This design was run with a modified .lib file in place of the original IHP SG13G2 PDK's. Gate delays, capacitances and power were changed (see the excerpt below), so these are not the results of the original IHP SG13G2. The PDK's .lef, .gds and wire RC files are unchanged.

## src/rtl/sonar_scheduler_if.sv

```systemverilog
// Bus between the sonar scheduler, the sonar front ends and the register
// peripheral.
//   master : peripheral / front-end side (drives enables, strobes, results, clears)
//   slave  : scheduler side (drives sync pulses, result bank, flags, status)
// Signals:
//   en, en_mask     scheduler enable and per-sonar rotation mask
//   sync            one-cycle start pulse per sonar
//   valid_in        result strobe per sonar
//   dist_in         8-bit result per sonar, sonar i at [8i+7:8i]
//   dist_out        banked last result per sonar
//   new_data        sticky "result updated" flags
//   clr_new         clears matching new_data bits
//   timeout         sticky "last slot timed out" flags
//   active_idx      sonar currently owning the slot
//   busy            scheduler not idle
//   cycle_done      one-cycle pulse when the rotation wraps
interface sonar_scheduler_if #(
   parameter int NUM_SONAR = 4
);
   logic                   en;
   logic [NUM_SONAR-1:0]   en_mask;
   logic [NUM_SONAR-1:0]   sync;
   logic [NUM_SONAR-1:0]   valid_in;
   logic [8*NUM_SONAR-1:0] dist_in;
   logic [8*NUM_SONAR-1:0] dist_out;
   logic [NUM_SONAR-1:0]   new_data;
   logic [NUM_SONAR-1:0]   clr_new;
   logic [NUM_SONAR-1:0]   timeout;
   logic [2:0]             active_idx;
   logic                   busy;
   logic                   cycle_done;

   modport master (
      output en, en_mask, valid_in, dist_in, clr_new,
      input  sync, dist_out, new_data, timeout, active_idx, busy, cycle_done
   );

   modport slave (
      input  en, en_mask, valid_in, dist_in, clr_new,
      output sync, dist_out, new_data, timeout, active_idx, busy, cycle_done
   );
endinterface

```

## src/rtl/sonar_scheduler.sv

```systemverilog
// Round-robin ping scheduler for SR04-style sonar front ends. Only one
// transducer pings at a time: the active sonar gets a sync pulse, the
// scheduler waits for its result or a slot timeout, banks the value and
// then holds a quiet gap so echoes decay before the next sonar fires.
// Ports:
//   clk    system clock
//   reset  synchronous, active-high
//   bus    sonar_scheduler_if slave modport (see interface header)
//
// state  | meaning
// -------+-----------------------------------------------------------
// IDLE   | disabled or empty mask, waiting for en and a nonzero mask
// SELECT | pick next enabled sonar after the last one (wraps)
// FIRE   | one-cycle sync pulse to the picked sonar
// WAIT   | waiting for the sonar's valid strobe or slot timeout
// GAP    | quiet time for echo decay before the next pick
module sonar_scheduler #(
   parameter int NUM_SONAR   = 4,
   parameter int SLOT_CYCLES = 1_500_000,
   parameter int GAP_CYCLES  = 500_000
) (
   input  logic clk,
   input  logic reset,
   sonar_scheduler_if.slave bus
);

   localparam int SLOT_W = (SLOT_CYCLES > 1) ? $clog2(SLOT_CYCLES) : 1;
   localparam int GAP_W  = (GAP_CYCLES > 1)  ? $clog2(GAP_CYCLES)  : 1;

   localparam logic [2:0] ST_IDLE   = 3'd0;
   localparam logic [2:0] ST_SELECT = 3'd1;
   localparam logic [2:0] ST_FIRE   = 3'd2;
   localparam logic [2:0] ST_WAIT   = 3'd3;
   localparam logic [2:0] ST_GAP    = 3'd4;

   logic [2:0]             state;
   logic [2:0]             last_idx;
   logic [2:0]             active_idx;
   logic                   first_pick;
   logic [SLOT_W-1:0]      slot_cnt;
   logic [GAP_W-1:0]       gap_cnt;
   logic [8*NUM_SONAR-1:0] dist_q;
   logic [NUM_SONAR-1:0]   new_q;
   logic [NUM_SONAR-1:0]   to_q;

   logic [7:0]             mask8;
   logic [3:0]             cand;
   logic [2:0]             pick_idx;
   logic                   pick_found;
   logic [NUM_SONAR-1:0]   act_vec;
   logic                   valid_act;
   logic [7:0]             dist_sel;
   logic                   in_wait;
   logic                   slot_end;
   logic                   capture;
   logic                   expire;
   logic                   bank_en;
   logic [7:0]             bank_val;

   // Search downward over offsets so the smallest offset from last_idx wins.
   always_comb begin
      mask8      = 8'(bus.en_mask);
      cand       = '0;
      pick_idx   = last_idx;
      pick_found = 1'b0;
      for (int k = NUM_SONAR; k >= 1; k--) begin
         cand = {1'b0, last_idx} + 4'(k);
         if (cand >= 4'(NUM_SONAR))
            cand = cand - 4'(NUM_SONAR);
         if (mask8[cand[2:0]]) begin
            pick_idx   = cand[2:0];
            pick_found = 1'b1;
         end
      end
   end

   always_comb begin
      act_vec   = '0;
      valid_act = 1'b0;
      dist_sel  = 8'h00;
      for (int i = 0; i < NUM_SONAR; i++) begin
         if (active_idx == 3'(i)) begin
            act_vec[i] = 1'b1;
            valid_act  = bus.valid_in[i];
            dist_sel   = bus.dist_in[8*i +: 8];
         end
      end
   end

   // en low discards whatever the sonar delivers in the same cycle.
   assign in_wait  = (state == ST_WAIT) && bus.en;
   assign slot_end = (slot_cnt == SLOT_W'(SLOT_CYCLES - 1));
   assign capture  = in_wait && valid_act;
   assign expire   = in_wait && !valid_act && slot_end;
   assign bank_en  = capture || expire;
   assign bank_val = capture ? dist_sel : 8'hFF;

   always_ff @(posedge clk) begin
      if (reset) begin
         state      <= ST_IDLE;
         last_idx   <= 3'(NUM_SONAR - 1);
         active_idx <= 3'd0;
         first_pick <= 1'b1;
         slot_cnt   <= '0;
         gap_cnt    <= '0;
         dist_q     <= '0;
         new_q      <= '0;
         to_q       <= '0;
      end else begin
         new_q <= (new_q & ~bus.clr_new) | (bank_en ? act_vec : '0);
         to_q  <= (to_q & ~(capture ? act_vec : '0)) | (expire ? act_vec : '0);
         for (int i = 0; i < NUM_SONAR; i++) begin
            if (bank_en && (active_idx == 3'(i)))
               dist_q[8*i +: 8] <= bank_val;
         end

         if (!bus.en) begin
            state <= ST_IDLE;
         end else begin
            case (state)
               ST_IDLE: begin
                  if (|bus.en_mask)
                     state <= ST_SELECT;
               end
               ST_SELECT: begin
                  if (pick_found) begin
                     active_idx <= pick_idx;
                     last_idx   <= pick_idx;
                     first_pick <= 1'b0;
                     state      <= ST_FIRE;
                  end else begin
                     state <= ST_IDLE;
                  end
               end
               ST_FIRE: begin
                  slot_cnt <= '0;
                  state    <= ST_WAIT;
               end
               ST_WAIT: begin
                  if (valid_act || slot_end) begin
                     gap_cnt <= GAP_W'(GAP_CYCLES - 1);
                     state   <= ST_GAP;
                  end else begin
                     slot_cnt <= slot_cnt + SLOT_W'(1);
                  end
               end
               ST_GAP: begin
                  if (gap_cnt == '0)
                     state <= ST_SELECT;
                  else
                     gap_cnt <= gap_cnt - GAP_W'(1);
               end
               default: state <= ST_IDLE;
            endcase
         end
      end
   end

   assign bus.sync       = (state == ST_FIRE) ? act_vec : '0;
   assign bus.dist_out   = dist_q;
   assign bus.new_data   = new_q;
   assign bus.timeout    = to_q;
   assign bus.active_idx = active_idx;
   assign bus.busy       = (state != ST_IDLE);
   // Wrap detection: picked index not above the previous one; the very
   // first pick after reset is not a wrap.
   assign bus.cycle_done = (state == ST_SELECT) && bus.en && pick_found &&
                           !first_pick && (pick_idx <= last_idx);

endmodule

```

## src/flat_wrapper.sv

```systemverilog
// flat-port wrapper written by rule: the top's interface ports become plain ports
module sonar_scheduler_flat 
#(
   parameter int NUM_SONAR   = 4,
   parameter int SLOT_CYCLES = 1_500_000,
   parameter int GAP_CYCLES  = 500_000
)
  (clk, reset, bus_en, bus_en_mask, bus_valid_in, bus_dist_in, bus_clr_new, bus_sync, bus_dist_out, bus_new_data, bus_timeout, bus_active_idx, bus_busy, bus_cycle_done);
  sonar_scheduler_if #(.NUM_SONAR(NUM_SONAR)) bus_i ();
  input  logic clk;
  input  logic reset;
  input wire logic [$bits(bus_i.en)-1:0] bus_en;
  input wire logic [$bits(bus_i.en_mask)-1:0] bus_en_mask;
  input wire logic [$bits(bus_i.valid_in)-1:0] bus_valid_in;
  input wire logic [$bits(bus_i.dist_in)-1:0] bus_dist_in;
  input wire logic [$bits(bus_i.clr_new)-1:0] bus_clr_new;
  output wire logic [$bits(bus_i.sync)-1:0] bus_sync;
  output wire logic [$bits(bus_i.dist_out)-1:0] bus_dist_out;
  output wire logic [$bits(bus_i.new_data)-1:0] bus_new_data;
  output wire logic [$bits(bus_i.timeout)-1:0] bus_timeout;
  output wire logic [$bits(bus_i.active_idx)-1:0] bus_active_idx;
  output wire logic [$bits(bus_i.busy)-1:0] bus_busy;
  output wire logic [$bits(bus_i.cycle_done)-1:0] bus_cycle_done;
  assign bus_i.en = bus_en;
  assign bus_i.en_mask = bus_en_mask;
  assign bus_i.valid_in = bus_valid_in;
  assign bus_i.dist_in = bus_dist_in;
  assign bus_i.clr_new = bus_clr_new;
  assign bus_sync = bus_i.sync;
  assign bus_dist_out = bus_i.dist_out;
  assign bus_new_data = bus_i.new_data;
  assign bus_timeout = bus_i.timeout;
  assign bus_active_idx = bus_i.active_idx;
  assign bus_busy = bus_i.busy;
  assign bus_cycle_done = bus_i.cycle_done;
  sonar_scheduler #(.NUM_SONAR(NUM_SONAR), .SLOT_CYCLES(SLOT_CYCLES), .GAP_CYCLES(GAP_CYCLES)) u_core (.clk(clk), .reset(reset), .bus(bus_i));
endmodule
```

## config.mk

```make
export PLATFORM = ihp-sg13g2
export DESIGN_NAME = sonar_scheduler_flat
export DESIGN_NICKNAME = d
export VERILOG_FILES = /design/src/rtl/sonar_scheduler_if.sv /design/src/rtl/sonar_scheduler.sv /design/src/flat_wrapper.sv
export SDC_FILE = /design/constraint.sdc
export NUM_CORES = 1
export LEC_CHECK = 0
export BUFFER_PORTS_ARGS = -buffer_cell sg13g2_buf_4
export CAP_MARGIN = 20
export CORE_MARGIN = 22
export CORE_UTILIZATION = 55
export CTS_CLUSTER_SIZE = 8
export DETAILED_ROUTE_END_ITERATION = 8
export GPL_TIMING_DRIVEN = 0
export LIB_FILES = /design/modified/sg13g2_stdcell_typ_1p20V_25C.lib
export PLACE_DENSITY = 0.89
export SLEW_MARGIN = 30
export SYNTH_ARGS = -nofsm -noshare
export SYNTH_HDL_FRONTEND = slang
export SYNTH_SLANG_ARGS = --single-unit
```

## constraint.sdc

```tcl
create_clock -name clk -period 1.64 [get_ports clk]
set_clock_uncertainty 0.1 [all_clocks]
set_input_delay 0.082 -clock clk [delete_from_list [all_inputs] [get_ports clk]]
set_output_delay 0.082 -clock clk [all_outputs]
set_load 0.005 [all_outputs]
```

## ihp-sg13g2_excerpts/config.mk

```make
# Some lines of ihp-sg13g2/config.mk
# A value set with ?= is a default, which the design's own settings replace.
export DONT_USE_CELLS += \
sg13g2_lgcp_1 \
sg13g2_sighold \
sg13g2_slgcp_1 \
sg13g2_dfrbp_2
export MIN_ROUTING_LAYER    ?= Metal2
export MAX_ROUTING_LAYER    ?= Metal5
```

## ihp-sg13g2_excerpts/tech.lef

```lef
# Some lines of ihp-sg13g2/lef/sg13g2_tech.lef
LAYER Metal2
  TYPE ROUTING ;
  DIRECTION VERTICAL ;
  PITCH 0.48 ;
  WIDTH 0.20 ;
END Metal2
LAYER Metal3
  TYPE ROUTING ;
  DIRECTION HORIZONTAL ;
  PITCH 0.42 ;
  WIDTH 0.20 ;
END Metal3
LAYER Metal4
  TYPE ROUTING ;
  DIRECTION VERTICAL ;
  PITCH 0.48 ;
  WIDTH 0.20 ;
END Metal4
LAYER Metal5
  TYPE ROUTING ;
  DIRECTION HORIZONTAL ;
  PITCH 0.42 ;
  WIDTH 0.20 ;
END Metal5
# Some lines of ihp-sg13g2/lef/sg13g2_stdcell.lef
SITE CoreSite
  CLASS CORE ;
  SIZE 0.48 BY 3.78 ;
END CoreSite
```

## ihp-sg13g2_excerpts/setRC.tcl

```tcl
# Some lines of ihp-sg13g2/setRC.tcl
# kohm/um and pF/um, for estimates until the routed wires are extracted.
set_layer_rc -layer Metal2 -resistance 2.53519E-03 -capacitance 1.69121E-04
set_layer_rc -layer Metal3 -resistance 1.54329E-03 -capacitance 1.82832E-04
set_layer_rc -layer Metal4 -resistance 6.31424E-04 -capacitance 1.66454E-04
set_layer_rc -layer Metal5 -resistance 6.84051E-04 -capacitance 8.57431E-05
set_wire_rc -signal -resistance 2.07259E-03 -capacitance 1.73072E-04
set_wire_rc -clock -resistance 2.48603E-03 -capacitance 1.44812E-04
```

## ihp-sg13g2_excerpts/modified/cells.lib

```liberty
/* modified .lib: these are not the original PDK's values */
/* An excerpt, not the whole library; the values are the modified ones that the flow read. It holds,
   for a selection of cell families, the type with the most instances after synthesis (run 1). It
   also covers part of the worst setup path after synthesis (run 1). Delay tables are given for some
   arcs of that path, cut to the rows and columns near its slews and loads. Where several tables fit
   an arc's edges, the slowest sets its delay; tables that set no delay on this path are left out.
   Further tables are examples, with their first few index points only. Everything else is left out.
   */
/* /design/modified/sg13g2_stdcell_typ_1p20V_25C.lib (modified) */
library (sg13g2_stdcell_typ_1p20V_25C) {
  delay_model : table_lookup;
  capacitive_load_unit (1,pf);
  leakage_power_unit : "1pW";
  time_unit : "1ns";
  voltage_unit : "1V";
  nom_voltage : 1.2;
  power_lut_template (POWER_7x7ds1) {
    variable_1 : input_transition_time;
    variable_2 : total_output_net_capacitance;
  }
  lu_table_template (TIMING_DELAY_7x7ds1) {
    variable_1 : input_net_transition;
    variable_2 : total_output_net_capacitance;
  }
  power_lut_template (passive_POWER_7x1ds1) {
    variable_1 : input_transition_time;
  }
  cell (sg13g2_a21oi_1) {
    area : 9.072;
    cell_leakage_power : 95.0159;
    pin (Y) {
      direction : "output";
      function : "!((A1*A2)+B1)";
      internal_power () {
        related_pin : "B1";
        rise_power (POWER_7x7ds1) {
          index_1 ("0.0186, 0.0966");
          index_2 ("0.001, 0.0234");
          values ( \
            "0.00160949, 0.00193062", \
            "0.00156683, 0.00175201" \
          );
        }
      }
    }
    pin (A1) {
      direction : "input";
      capacitance : 0.00265225;
    }
    pin (A2) {
      direction : "input";
      capacitance : 0.00268355;
    }
    pin (B1) {
      direction : "input";
      capacitance : 0.0025329;
    }
  }
  cell (sg13g2_a221oi_1) {
    area : 14.5152;
    pin (Y) {
      direction : "output";
      function : "!((A1*A2)+(B1*B2)+C1)";
      timing () {
        related_pin : "A2";
        timing_sense : negative_unate;
        timing_type : combinational;
        when : "(A1 * B1 * !B2 * !C1)";
        cell_rise (TIMING_DELAY_7x7ds1) {
          index_1 ("0.0186, 0.0966");
          index_2 ("0.001, 0.0234");
          values ( \
            "0.0806623, 0.21643", \
            "0.101244, 0.237866" \
          );
        }
      }
    }
    pin (A1) {
      direction : "input";
      capacitance : 0.00261056;
    }
    pin (A2) {
      direction : "input";
      capacitance : 0.00264217;
    }
    pin (B1) {
      direction : "input";
      capacitance : 0.00257359;
    }
    pin (B2) {
      direction : "input";
      capacitance : 0.00265812;
    }
    pin (C1) {
      direction : "input";
      capacitance : 0.00251319;
    }
  }
  cell (sg13g2_and3_1) {
    area : 12.7008;
    cell_leakage_power : 64.5313;
    pin (X) {
      direction : "output";
      function : "(A*B*C)";
      timing () {
        related_pin : "A";
        timing_sense : positive_unate;
        timing_type : combinational;
        cell_rise (TIMING_DELAY_7x7ds1) {
          index_1 ("0.0186, 0.0966");
          index_2 ("0.001, 0.0234, 0.039");
          values ( \
            "0.0907994, 0.167163, 0.211566", \
            "0.122917, 0.199796, 0.24449" \
          );
        }
      }
    }
    pin (A) {
      direction : "input";
      capacitance : 0.00273858;
    }
    pin (B) {
      direction : "input";
      capacitance : 0.00271556;
    }
    pin (C) {
      direction : "input";
      capacitance : 0.00272428;
    }
  }
  cell (sg13g2_buf_1) {
    area : 7.2576;
    cell_leakage_power : 90.4599;
    pin (X) {
      direction : "output";
      function : "A";
      timing () {
        related_pin : "A";
        timing_sense : positive_unate;
        timing_type : combinational;
        cell_rise (TIMING_DELAY_7x7ds1) {
          index_1 ("0.0186, 0.0966, 0.174");
          index_2 ("0.001, 0.0234");
          values ( \
            "0.0357846, 0.0830268", \
            "0.0597415, 0.107444", \
            "0.0747274, 0.122961" \
          );
        }
      }
    }
    pin (A) {
      direction : "input";
      capacitance : 0.00221812;
    }
  }
  cell (sg13g2_dfrbpq_1) {
    area : 48.9888;
    cell_leakage_power : 408.413;
    pin (Q) {
      direction : "output";
      function : "IQ";
      timing () {
        related_pin : "CLK";
        timing_sense : non_unate;
        timing_type : rising_edge;
        cell_rise (TIMING_DELAY_7x7ds1) {
          index_1 ("0.0186, 0.0966, 0.174");
          index_2 ("0.001, 0.0234");
          values ( \
            "0.165691, 0.234849", \
            "0.205516, 0.275284", \
            "0.232725, 0.302365" \
          );
        }
      }
    }
    pin (CLK) {
      direction : "input";
      capacitance : 0.00240962;
      internal_power () {
        rise_power (passive_POWER_7x1ds1) {
          index_1 ("0.0186, 0.0966");
          values ( \
            "0.0134771, 0.0130058" \
          );
        }
      }
    }
    pin (D) {
      direction : "input";
      capacitance : 0.00123507;
    }
    pin (RESET_B) {
      direction : "input";
      capacitance : 0.00442539;
    }
    ff (IQ,IQN) {
      clear : "RESET_B'";
      clocked_on : "CLK";
      next_state : "D";
    }
  }
  cell (sg13g2_inv_1) {
    area : 5.4432;
    cell_leakage_power : 25.8313;
    pin (Y) {
      direction : "output";
      function : "!(A)";
      timing () {
        related_pin : "A";
        timing_sense : negative_unate;
        timing_type : combinational;
        cell_rise (TIMING_DELAY_7x7ds1) {
          index_1 ("0.0186, 0.0966, 0.174");
          index_2 ("0.001, 0.0234");
          values ( \
            "0.020976, 0.0865948", \
            "0.0406301, 0.129927", \
            "0.0504485, 0.164251" \
          );
        }
      }
    }
    pin (A) {
      direction : "input";
      capacitance : 0.00338359;
    }
  }
  cell (sg13g2_mux2_1) {
    area : 18.144;
    cell_leakage_power : 137.95;
    pin (X) {
      direction : "output";
      function : "(!S*A0)+(S*A1)";
      timing () {
        related_pin : "A0";
        timing_sense : positive_unate;
        timing_type : combinational;
        cell_rise (TIMING_DELAY_7x7ds1) {
          index_1 ("0.0186, 0.0966");
          index_2 ("0.001, 0.0234, 0.039");
          values ( \
            "0.0521009, 0.0986729, 0.127947", \
            "0.0755211, 0.122313, 0.15165" \
          );
        }
      }
    }
    pin (A0) {
      direction : "input";
      capacitance : 0.00297519;
    }
    pin (A1) {
      direction : "input";
      capacitance : 0.00308653;
    }
    pin (S) {
      direction : "input";
      capacitance : 0.00540383;
    }
  }
  cell (sg13g2_nand2_1) {
    area : 7.2576;
    cell_leakage_power : 33.3107;
    pin (Y) {
      direction : "output";
      function : "!(A*B)";
    }
    pin (A) {
      direction : "input";
      capacitance : 0.00271277;
    }
    pin (B) {
      direction : "input";
      capacitance : 0.00279943;
    }
  }
  cell (sg13g2_nand3_1) {
    area : 9.072;
    pin (Y) {
      direction : "output";
      function : "!(A*B*C)";
      timing () {
        related_pin : "C";
        timing_sense : negative_unate;
        timing_type : combinational;
        cell_fall (TIMING_DELAY_7x7ds1) {
          index_1 ("0.0186, 0.0966, 0.174");
          index_2 ("0.001, 0.0234");
          values ( \
            "0.0554366, 0.186738", \
            "0.0804061, 0.21705", \
            "0.0968923, 0.242678" \
          );
        }
      }
    }
    pin (A) {
      direction : "input";
      capacitance : 0.00270698;
    }
    pin (B) {
      direction : "input";
      capacitance : 0.00282892;
    }
    pin (C) {
      direction : "input";
      capacitance : 0.00280042;
    }
  }
  cell (sg13g2_nor2_1) {
    area : 7.2576;
    cell_leakage_power : 33.9986;
    pin (Y) {
      direction : "output";
      function : "!(A+B)";
      internal_power () {
        related_pin : "B";
        rise_power (POWER_7x7ds1) {
          index_1 ("0.0186, 0.0966, 0.174");
          index_2 ("0.001, 0.0234, 0.039");
          values ( \
            "0.00150292, 0.00178403, 0.00178571", \
            "0.00144679, 0.0016136, 0.0016375", \
            "0.00155047, 0.00159872, 0.00161153" \
          );
        }
      }
    }
    pin (A) {
      direction : "input";
      capacitance : 0.00304068;
    }
    pin (B) {
      direction : "input";
      capacitance : 0.00291906;
    }
  }
  cell (sg13g2_nor4_2) {
    area : 21.7728;
    pin (Y) {
      direction : "output";
      function : "!(A+B+C+D)";
      timing () {
        related_pin : "A";
        timing_sense : negative_unate;
        timing_type : combinational;
        cell_rise (TIMING_DELAY_7x7ds1) {
          index_1 ("0.0186, 0.0966, 0.174");
          index_2 ("0.001, 0.0468, 0.078");
          values ( \
            "0.111204, 0.386114, 0.570494", \
            "0.13666, 0.41212, 0.597162", \
            "0.153314, 0.431654, 0.616906" \
          );
        }
      }
    }
    pin (A) {
      direction : "input";
      capacitance : 0.00575888;
    }
    pin (B) {
      direction : "input";
      capacitance : 0.00571716;
    }
    pin (C) {
      direction : "input";
      capacitance : 0.00567206;
    }
    pin (D) {
      direction : "input";
      capacitance : 0.00553397;
    }
  }
  cell (sg13g2_o21ai_1) {
    area : 9.072;
    cell_leakage_power : 49.3896;
    pin (Y) {
      direction : "output";
      function : "!((A1+A2)*B1)";
      timing () {
        related_pin : "A1";
        timing_sense : negative_unate;
        timing_type : combinational;
        cell_rise (TIMING_DELAY_7x7ds1) {
          index_1 ("0.0186, 0.0966");
          index_2 ("0.001, 0.0234");
          values ( \
            "0.0494627, 0.165484", \
            "0.0705577, 0.189464" \
          );
        }
      }
    }
    pin (A1) {
      direction : "input";
      capacitance : 0.00343898;
    }
    pin (A2) {
      direction : "input";
      capacitance : 0.00340741;
    }
    pin (B1) {
      direction : "input";
      capacitance : 0.00327382;
    }
  }
  cell (sg13g2_or2_1) {
    area : 9.072;
    cell_leakage_power : 51.7028;
    pin (X) {
      direction : "output";
      function : "(A+B)";
      timing () {
        related_pin : "A";
        timing_sense : positive_unate;
        timing_type : combinational;
        cell_rise (TIMING_DELAY_7x7ds1) {
          index_1 ("0.0186, 0.0966");
          index_2 ("0.001, 0.0234");
          values ( \
            "0.042275, 0.0917557", \
            "0.0701478, 0.120021" \
          );
        }
      }
    }
    pin (A) {
      direction : "input";
      capacitance : 0.002765;
    }
    pin (B) {
      direction : "input";
      capacitance : 0.00257277;
    }
  }
  cell (sg13g2_tiehi) {
    area : 7.2576;
    cell_leakage_power : 45.2916;
    pin (L_HI) {
      direction : "output";
      function : "1";
    }
  }
  cell (sg13g2_xnor2_1) {
    area : 14.5152;
    cell_leakage_power : 75.9591;
    pin (Y) {
      direction : "output";
      function : "!(A^B)";
      timing () {
        related_pin : "A";
        timing_sense : non_unate;
        timing_type : combinational;
        cell_rise (TIMING_DELAY_7x7ds1) {
          index_1 ("0.0186, 0.0966");
          index_2 ("0.001, 0.0234, 0.039");
          values ( \
            "0.0397092, 0.136083, 0.201733", \
            "0.0598146, 0.159566, 0.225482" \
          );
        }
      }
    }
    pin (A) {
      direction : "input";
      capacitance : 0.00652128;
    }
    pin (B) {
      direction : "input";
      capacitance : 0.00590244;
    }
  }
}
```

(results with the modified .lib)
# Cells and area after synthesis (run 1), for the excerpt's cell types
# synth_cell_usage
lib_cell	n	area_um2
dfrbpq_1	89	4360.0
inv_1	50	272.2
a21oi_1	49	444.5
nor2_1	48	348.4
a221oi_1	38	551.6
buf_1	31	225.0
nand2_1	31	225.0
o21ai_1	28	254.0
nand3_1	22	199.6
and3_1	18	228.6
xnor2_1	16	232.2
mux2_1	5	90.7
or2_1	5	45.4
nor4_2	2	43.5
tiehi	1	7.3
other types (21)	134	1517.6
total	567	9045.5

# Cell delays on the worst setup path before layout (run 1)
# OpenSTA, ideal clock, no wires.
# synth_launch
path_kind	register to register
launch_clk_at_ns	0.0000
# synth_arcs
lib_cell	pins	edge_in_out	input_slew_ns	load_pF	cell_delay_ns	t_out_ns
dfrbpq_1	CLK -> Q	rise -> rise	0.0000	0.0121	0.1904	0.1904
nand3_1	C -> Y	rise -> fall	0.0634	0.0177	0.1699	0.3603
nor4_2	A -> Y	fall -> rise	0.1632	0.0102	0.2068	0.5672
a21oi_2	A1 -> Y	rise -> fall	0.1531	0.0225	0.0921	0.6592
nor2_2	A -> Y	fall -> rise	0.0700	0.0253	0.1321	0.7914
nand2_2	B -> Y	rise -> fall	0.1270	0.0235	0.1178	0.9092
a221oi_1	A2 -> Y	fall -> rise	0.0871	0.0012	0.1001	1.0093
# synth_capture
arrival_time_ns	1.0093
required_time_ns	1.4040
path_slack_ns	0.3947

(results with the modified .lib)
==> results of run 1 <==
==> worst max-delay path, stage by stage (launching register included) <==
cell and delay, ns:
dfrbpq_1 0.18, buf_1 0.07, buf_1 0.14, inv_1 0.17, nor2_2 0.19, and2_1 0.19
buf_8 0.07, buf_1 0.13, and3_1 0.23, a221oi_1 0.08
==> worst paths after layout <==
| kind | to | cells past startpoint |
|---|---|---|
| setup / recovery | u_core.bus.dist_out[2] | 9 |
| hold reg to reg | u_core.gap_cnt[12] | 2 |
| hold / removal | u_core.state[0] | 5 |
| setup reg to reg | u_core.bus.dist_out[2] | 9 |
==> Yosys cell counts, drive strengths merged <==
master	n	share of area (%)
nand2b	11	1.1
dlygate4sd2	1	0.16
xor2	2	0.32
nand3	22	2.2
tiehi	1	0.080
dfrbpq	89	48
a221oi	38	6.1
or2	5	0.50
and4	6	0.98
mux2	5	1.0
xnor2	16	2.6
or3	1	0.14
mux4	1	0.42
nor3	19	1.9
inv	50	3.0
nor2b	12	1.2
a21o	6	0.84
nor2	49	4.0
and2	8	0.80
nor4	7	1.1
buf	45	4.8
a21oi	50	5.1
a22oi	28	3.4
o21ai	28	2.8
nand2	35	3.0
nand3b	7	0.98
and3	18	2.5
nand4	7	0.84
==> cell families (layout without fill, tap and decap cells) <==
kind of cell,count (synthesis),count (layout),share of synthesized area [%]
AND/OR/NAND/NOR,207,207,21.2
flip-flops,89,89,48.2
XOR/XNOR,18,18,2.89
multiplexers,6,6,1.42
buffers and inverters,96,254,8.00
AO/OA/AOI/OAI,150,150,18.2
other,1,89,0.0802
==> where the power goes <==
group / internal (mW) / switching [mW] / total, mW
sequential: 3.60 / 0.00479 / 3.60
combinational: 0.121 / 0.163 / 0.285
clock: 0.778 / 0.529 / 1.31
==> per-layer routing <==
layer	GRT usage [%]	up-vias	wire [um]
Metal5	0	-	12
Metal4	0.439	2	1560
Metal3	15.2	291	9780
Metal2	27.3	2445	11200
Metal1	-	2473	-
==> what timing repair did <==
action	4_1_cts	5_1_grt
hold buffers	6	0
pin swaps	0	5
gates resized for setup	5	15
setup buffers	0	2
endpoints found under the setup margin	19	40
endpoints found under the hold margin	11	0
==> per-stage QoR <==
| step | area, um^2 | setup slack, ns | setup TNS (ns) |
|---|---|---|---|
| after floorplan | 9690 | 0.395 | 0 |
| after global placement | 11000 | 0.160 | 0 |
| after detailed placement | 11300 | -0.0505 | -0.422 |
| after CTS | 11800 | 0.00131 | 0 |
| after global routing | 11900 | -0.0638 | -0.689 |
| final | 11900 | -0.0401 | -0.190 |
==> state kept, by name, indices dropped and copies added (netlist names) <==
name / flops
u_core.bus.active_idx: 3
u_core.bus.dist_out: 32
u_core.bus.new_data: 4
u_core.bus.timeout: 4
u_core.first_pick: 1
u_core.gap_cnt: 19
u_core.last_idx: 2
u_core.slot_cnt: 21
u_core.state: 3
==> area by class of cell <==
cell class	count	area (um^2)
Buffer	46	454
Clock buffer	24	455
Fill cell	652	4060
Inverter	50	274
Multi-Input combinational cell	381	4010
Sequential cell	89	4360
Tie cell	89	646
Timing Repair Buffer	134	1720
==> results.json, run 1 <==
{
  "outcome": "finished with violations",
  "violations": "max-fanout violations, negative setup slack",
  "critPathMaxFanout": 8,
  "layout_common_cells": "98 x buf_4, 89 x tiehi, 88 x dfrbpq_1",
  "grt_pass1_wl_um": 34500,
  "gr-total-overflow": 0,
  "drv_slew": 0,
  "synth-seq-area-share_pct": 48.2,
  "worstSetupStartpoint": "u_core.state[0]",
  "mostFrequentLayoutCell": "buf_4",
  "die_w_um": 172,
  "firstDrtPassIters": 4,
  "cts-root-buf": "buf_4",
  "slew_headroom_pct": 86.5,
  "worst_hold_slack_ns": 0.0684,
  "dieArea_um2": 29700,
  "worst_slew_pin_slew_ns": 0.340,
  "antenna_cells": 0,
  "routed_wl_um": 22600,
  "worstSetupPathType": "register to register",
  "reg2reg_from": "u_core.state[0]",
  "drtIter0Drc": 460,
  "coreArea_um2": 16000,
  "cellPowerDensity_nw_per_um2": 436,
  "finalPower_mw": 5.19,
  "nets": 855,
  "io_pins": 96,
  "setup_viol": 10,
  "die_y_um": 172,
  "finalHoldViolCount": 0,
  "clockBufferDepth": 2,
  "final_core_util_pct": 74.6,
  "synthCells": 567,
  "crit_required_ns": 1.63,
  "setup_ws_ns": -0.0401,
  "start_util_pct": 56.6,
  "rsz0062_at_grt": "true",
  "leakage_nw": 262,
  "placementRows": 33,
  "period_share_pct": 102,
  "yosysWarnings": 1,
  "start_kind": "register",
  "detailroute.via_count": 5211,
  "cap_violations": 0,
  "cts_tree": "built",
  "netlist_area_um2": 9050,
  "fmax_mhz": 595,
  "grt_max_degree": 17,
  "drc": 0,
  "grt_pass1_vias": 4951,
  "cts-buffers-inserted": 17,
  "dpl.hpwl_um": 17500,
  "vdd_drop_max_v": 0.00632,
  "clk_latency_ns": 0.23,
  "avgViaCountPerCell": 6.41,
  "area_growth_pct": 31.8,
  "antenna_found_initial": 0,
  "hold_class": "input port to register",
  "clkTransAtPathRegs_ns": 0.02,
  "drv_fanout": 1,
  "ys_seq_elements": 89,
  "hold_path.startpoint": "bus_en_mask[0]",
  "drt.antenna.violating_nets": 0,
  "tap_cells": 0,
  "track_usage_pct": 10.4,
  "end_kind": "register",
  "rrSetupSlack_ns": -0.04,
  "drive_gt1_share_pct": 19.4,
  "synthDistinctLibCells": 36,
  "numPortBuffers": 91,
  "arrival_ns": 1.67,
  "syn_area_per_cell_um2": 16.0,
  "clock_sinks": 89,
  "routabilityCongestion": 0.535,
  "htree_levels": 4,
  "post_drt_wl_per_cell_um": 27.8,
  "period_needed_ns": 1.68,
  "dp.cells": 781,
  "layout.cells.non_filler": 813
}
No activity file was read; power rests on OpenSTA's default activity.
==> run 2: changes to the inputs <==
Settings changed: CORE_ASPECT_RATIO set to 1.5, PLACE_DENSITY 0.89 to 0.91, RECOVER_POWER set to 100.
(results with the modified .lib)
==> run 2 against run 1 <==
Effect of this change: setup slack better by 0.089 ns; maximum frequency is 5.6% higher; the run ends with max-fanout violations unresolved; highest routed layer unchanged; largest cell class unchanged; combinational power is 4% higher.
==> results.json, run 2 (synthesis gave the netlist of run 1 again) <==
{
  "outcome": "finished with violations",
  "violations": "max-fanout violations",
  "worstSetupPathType": "register to register",
  "cap_violations": 0,
  "drc": 0,
  "numPortBuffers": 91,
  "dp_slack_ns": -0.112,
  "post_drt_wl_per_cell_um": 29.5,
  "mostFrequentLayoutCell": "tiehi",
  "setup_ws_ns": 0.0488,
  "antenna_cells": 0,
  "period_needed_ns": 1.59,
  "arrival_ns": 1.55,
  "routabilityCongestion": 0.576,
  "layout_common_cells": "89 x tiehi, 88 x dfrbpq_1, 77 x buf_1",
  "detailroute.via_count": 5389,
  "finish.instance_area_um2": 12300,
  "drv_slew": 0,
  "leakage_nw": 260,
  "end_kind": "register",
  "hold_class": "input port to register",
  "final_core_util_pct": 76.1,
  "area.sequential_um2": 4360,
  "placementRows": 41,
  "multiInputGateArea_um2": 3990,
  "track_usage_pct": 11.2,
  "critPathMaxFanout": 8,
  "largest_reg_flops": 32,
  "place_area_um2": 11300,
  "die_y_um": 201,
  "start_kind": "register",
  "drv_fanout": 1,
  "clk_latency_ns": 0.20,
  "worst_slew_pin_slew_ns": 0.293,
  "crit_required_ns": 1.60,
  "routed_wl_um": 24200,
  "vdd_drop_max_v": 0.0112,
  "clock_sinks": 89,
  "tap_cells": 0,
  "fmax_mhz": 628,
  "firstDrtPassIters": 5,
  "antenna_found_initial": 0,
  "drtIter0Drc": 617,
  "grt_pass1_wl_um": 36400,
  "htree_levels": 4,
  "finalHoldViolCount": 0,
  "cellPowerDensity_nw_per_um2": 489,
  "cts-root-buf": "buf_8",
  "grt_max_degree": 17,
  "dpl.hpwl_um": 18400,
  "cts-buffers-inserted": 17,
  "rsz0062_at_grt": "true",
  "clockBufferDepth": 2,
  "area_growth_pct": 35.8,
  "drive_gt1_share_pct": 14.5,
  "coreArea_um2": 16100,
  "die_w_um": 149,
  "cts_tree": "built",
  "drt.antenna.violating_nets": 0,
  "tns_ns": 0,
  "fillers": 618,
  "io_pins": 96,
  "clkTransAtPathRegs_ns": 0.02,
  "slew_headroom_pct": 88.3,
  "avgViaCountPerCell": 6.55,
  "nets": 865,
  "gr-total-overflow": 0,
  "start_util_pct": 56.0,
  "finalPower_mw": 6.01,
  "grt_pass1_vias": 4968,
  "dieArea_um2": 29900,
  "setup_viol": 0,
  "period_share_pct": 97.0
}
## run 2: cell count changes in the layout (fill, tap and decap cells not counted), moves of 2 or more
cell           change
buf_4             -41
dlygate4sd2_1     +31
buf_1             +19
buf_16            +16
buf_8             -14
nor4_1             +2
nor4_2             -2
## run 2: metrics by stage
step	hold slack, ns	std cells
floorplan	0.101	655
global placement	0.160	746
detailed placement	0.160	781
CTS	0.0905	813
global route	0.109	823
finish	0.100	823
## run 2: per-layer routing
metal	up-vias	GRT usage [%]	routed length (um)
Metal1	2505	-	-
Metal2	2484	32.5	12800
Metal3	396	13.4	8730
Metal4	4	1.42	2720
Metal5	-	0	10
## run 2: worst paths after layout
| path | from | endpoint | cells after the start | slack [ns] |
|---|---|---|---|---|
| hold / removal | bus_en_mask[0] | u_core.state[0] | 5 | 0.10 |
| setup / recovery | u_core.state[2] | u_core.bus.dist_out[20] | 10 | 0.05 |
| hold reg to reg | u_core.bus.dist_out[15] | u_core.bus.dist_out[15] | 2 | 0.19 |
| setup reg to reg | u_core.state[2] | u_core.bus.dist_out[20] | 10 | 0.05 |
## run 2: final cells by class
cell class	count	area share [%]
Buffer	46	3.68
Clock buffer	24	6.62
Inverter	50	2.23
Multi-Input combinational cell	381	32.5
Sequential cell	89	35.5
Tie cell	89	5.26
Timing Repair Buffer	144	14.2
## run 2: worst max-delay path, cell delays in order, from the launching register on
cell	delay [ns]
dfrbpq_1	0.18
buf_2	0.06
buf_1	0.10
nand3b_1	0.12
buf_1	0.11
nor2_2	0.11
and2_1	0.17
buf_8	0.07
buf_1	0.14
and3_1	0.21
a221oi_1	0.09
## run 2: what timing repair did
action	CTS	global route
pin swaps	1	3
setup endpoints to repair	26	50
resized for setup	7	13
setup buffers	2	10
endpoints found under the hold margin	9	0
hold buffers	6	0
## run 2: power by group
part           switching (mW)  internal [mW]
sequential            0.00499           3.60
combinational           0.172          0.123
clock                   0.642           1.47
total                   0.818           5.19
==> run 3: changes to the inputs <==
Clock period 1.64 ns to 1.9 ns, I/O delays scaled along.
(results with the modified .lib)
==> run 3 against run 2 <==
Effect of this change: sequential share of layout area up 0.72 points; highest routed layer unchanged; critical path depth unchanged; clock power is 14% lower; largest power group unchanged; flip-flop and latch count is the same; global-route usage about the same; final area is 2.0% lower; cell count decreased by 1.6%; register-to-register slack improved by 0.11 ns; the flow still finishes with violations (max-fanout violations); routed wire length fell by 1.3%.
==> results.json, run 3 (synthesis gave the netlist of run 1 again) <==
{
  "fillers": 665,
  "track_usage_pct": 11.1,
  "rrSetupSlack_ns": 0.16,
  "nets": 852,
  "clkTransAtPathRegs_ns": 0.02,
  "hold_class": "input port to register",
  "grt_max_degree": 17,
  "cts-root-buf": "buf_8",
  "period_needed_ns": 1.80,
  "reg2regPathDepth": 9,
  "drt.antenna.violating_nets": 0,
  "violations": "max-fanout violations",
  "drc": 0,
  "detailroute.via_count": 5341,
  "io_pins": 96,
  "grt_pass1_wl_um": 36300,
  "worst_slew_pin_slew_ns": 0.402,
  "largest_reg_flops": 32,
  "area_growth_pct": 33.0,
  "vdd_drop_max_v": 0.00630,
  "cts-buffers-inserted": 17,
  "cp_cell_sequence": "buf_1 -> buf_1 -> nor2b_1 -> and2_1 -> buf_1 -> buf_1 -> buf_1 -> buf_2 -> and3_1 -> buf_4",
  "clk_latency_ns": 0.20,
  "post-cts-setup-buffers": 0,
  "cts_tree": "built",
  "antenna_found_initial": 0,
  "clock_sinks": 89,
  "grt_pass1_vias": 4964,
  "worst_hold_slack_ns": 0.00381,
  "arrival_ns": 1.60,
  "cap_violations": 0,
  "tns_ns": 0,
  "avgViaCountPerCell": 6.59,
  "tap_cells": 0,
  "post_drt_wl_per_cell_um": 29.5,
  "leakage_nw": 262,
  "cellPowerDensity_nw_per_um2": 430,
  "holdPathStages": 3,
  "cpMostUsedCell": "buf_1",
  "end_kind": "primary output",
  "drv_slew": 0,
  "placementRows": 41,
  "start_util_pct": 56.0,
  "die_y_um": 201,
  "fmax_mhz": 557,
  "coreArea_um2": 16100,
  "drive_gt1_share_pct": 10.4,
  "routabilityCongestion": 0.576,
  "setup_viol": 0,
  "place_area_um2": 11300,
  "gr-total-overflow": 0,
  "die_w_um": 149,
  "critPathMaxFanout": 8,
  "rsz0062_at_grt": "false",
  "routed_wl_um": 23900,
  "antenna_cells": 0,
  "start_kind": "register",
  "layout_common_cells": "89 x dfrbpq_1, 89 x tiehi, 81 x buf_1",
  "firstDrtPassIters": 4,
  "worstSetupPathType": "register to primary output",
  "period_share_pct": 94.6,
  "finalHoldViolCount": 0,
  "slowest_stage": "dfrbpq_1",
  "dieArea_um2": 29900,
  "slew_headroom_pct": 84.0,
  "numPortBuffers": 91,
  "finish.instance_area_um2": 12000,
  "htree_levels": 4,
  "clockBufferDepth": 2,
  "slowest_delay_ns": 0.21,
  "outcome": "finished with violations",
  "dpl.hpwl_um": 18400,
  "drv_fanout": 1,
  "drtIter0Drc": 602,
  "crit_required_ns": 1.70
}
run 3: through the flow:
stage	setup slack [ns]	total power [mW]	cells	util, %
finish	0.103	5.18	810	74.5
global route	0.0242	5.28	810	74.5
CTS	0.0852	5.18	810	75.3
detailed placement	0.148	3.35	781	69.8
global placement	0.357	3.33	746	68.2
floorplan	0.655	3.25	655	-
run 3: final timing paths:
| path | startpoint | end |
|---|---|---|
| worst min register to register | u_core.bus.new_data[3] | u_core.bus.new_data[3] |
| worst min-delay path | bus_en | u_core.state[0] |
| worst max-delay path | u_core.bus.active_idx[2] | bus_sync[2] |
| worst max register to register | u_core.slot_cnt[8] | u_core.bus.dist_out[28] |
run 3: where the power goes:
group          total (mW)  switching, mW  internal, mW
clock                1.82          0.555          1.27
combinational       0.245          0.145        0.0997
sequential           3.11        0.00416          3.11
run 3: per-layer routing:
| layer | routed length, um | up-vias | track usage, % |
|---|---|---|---|
| Metal2 | 12600 | 2463 | 32.5 |
| Metal1 | - | 2479 | - |
| Metal5 | 22 | - | 0 |
| Metal4 | 2570 | 7 | 1.29 |
| Metal3 | 8770 | 392 | 13.4 |
run 3: final cells by class:
class                   instances  area [um^2]  area share, %
flip-flops and latches         89         4360           36.2
multi-input cells             381         3930           32.7
repair buffers                131         1590           13.2
clock buffers                  24          813           6.76
tie cells                      89          646           5.37
plain buffers                  46          419           3.48
inverters                      50          272           2.26
run 3: what timing repair did:
action	in CTS	in global routing
resized for setup	0	2
hold buffers	5	0
endpoints found under the hold margin	8	0
setup endpoints to repair	0	4
run 3: critical path, delay by kind of cell (launching register included):
kind / cells / cell delay [ns]
simple gates: 3 / 0.45
buf+inv: 7 / 0.73
flops: 1 / 0.21
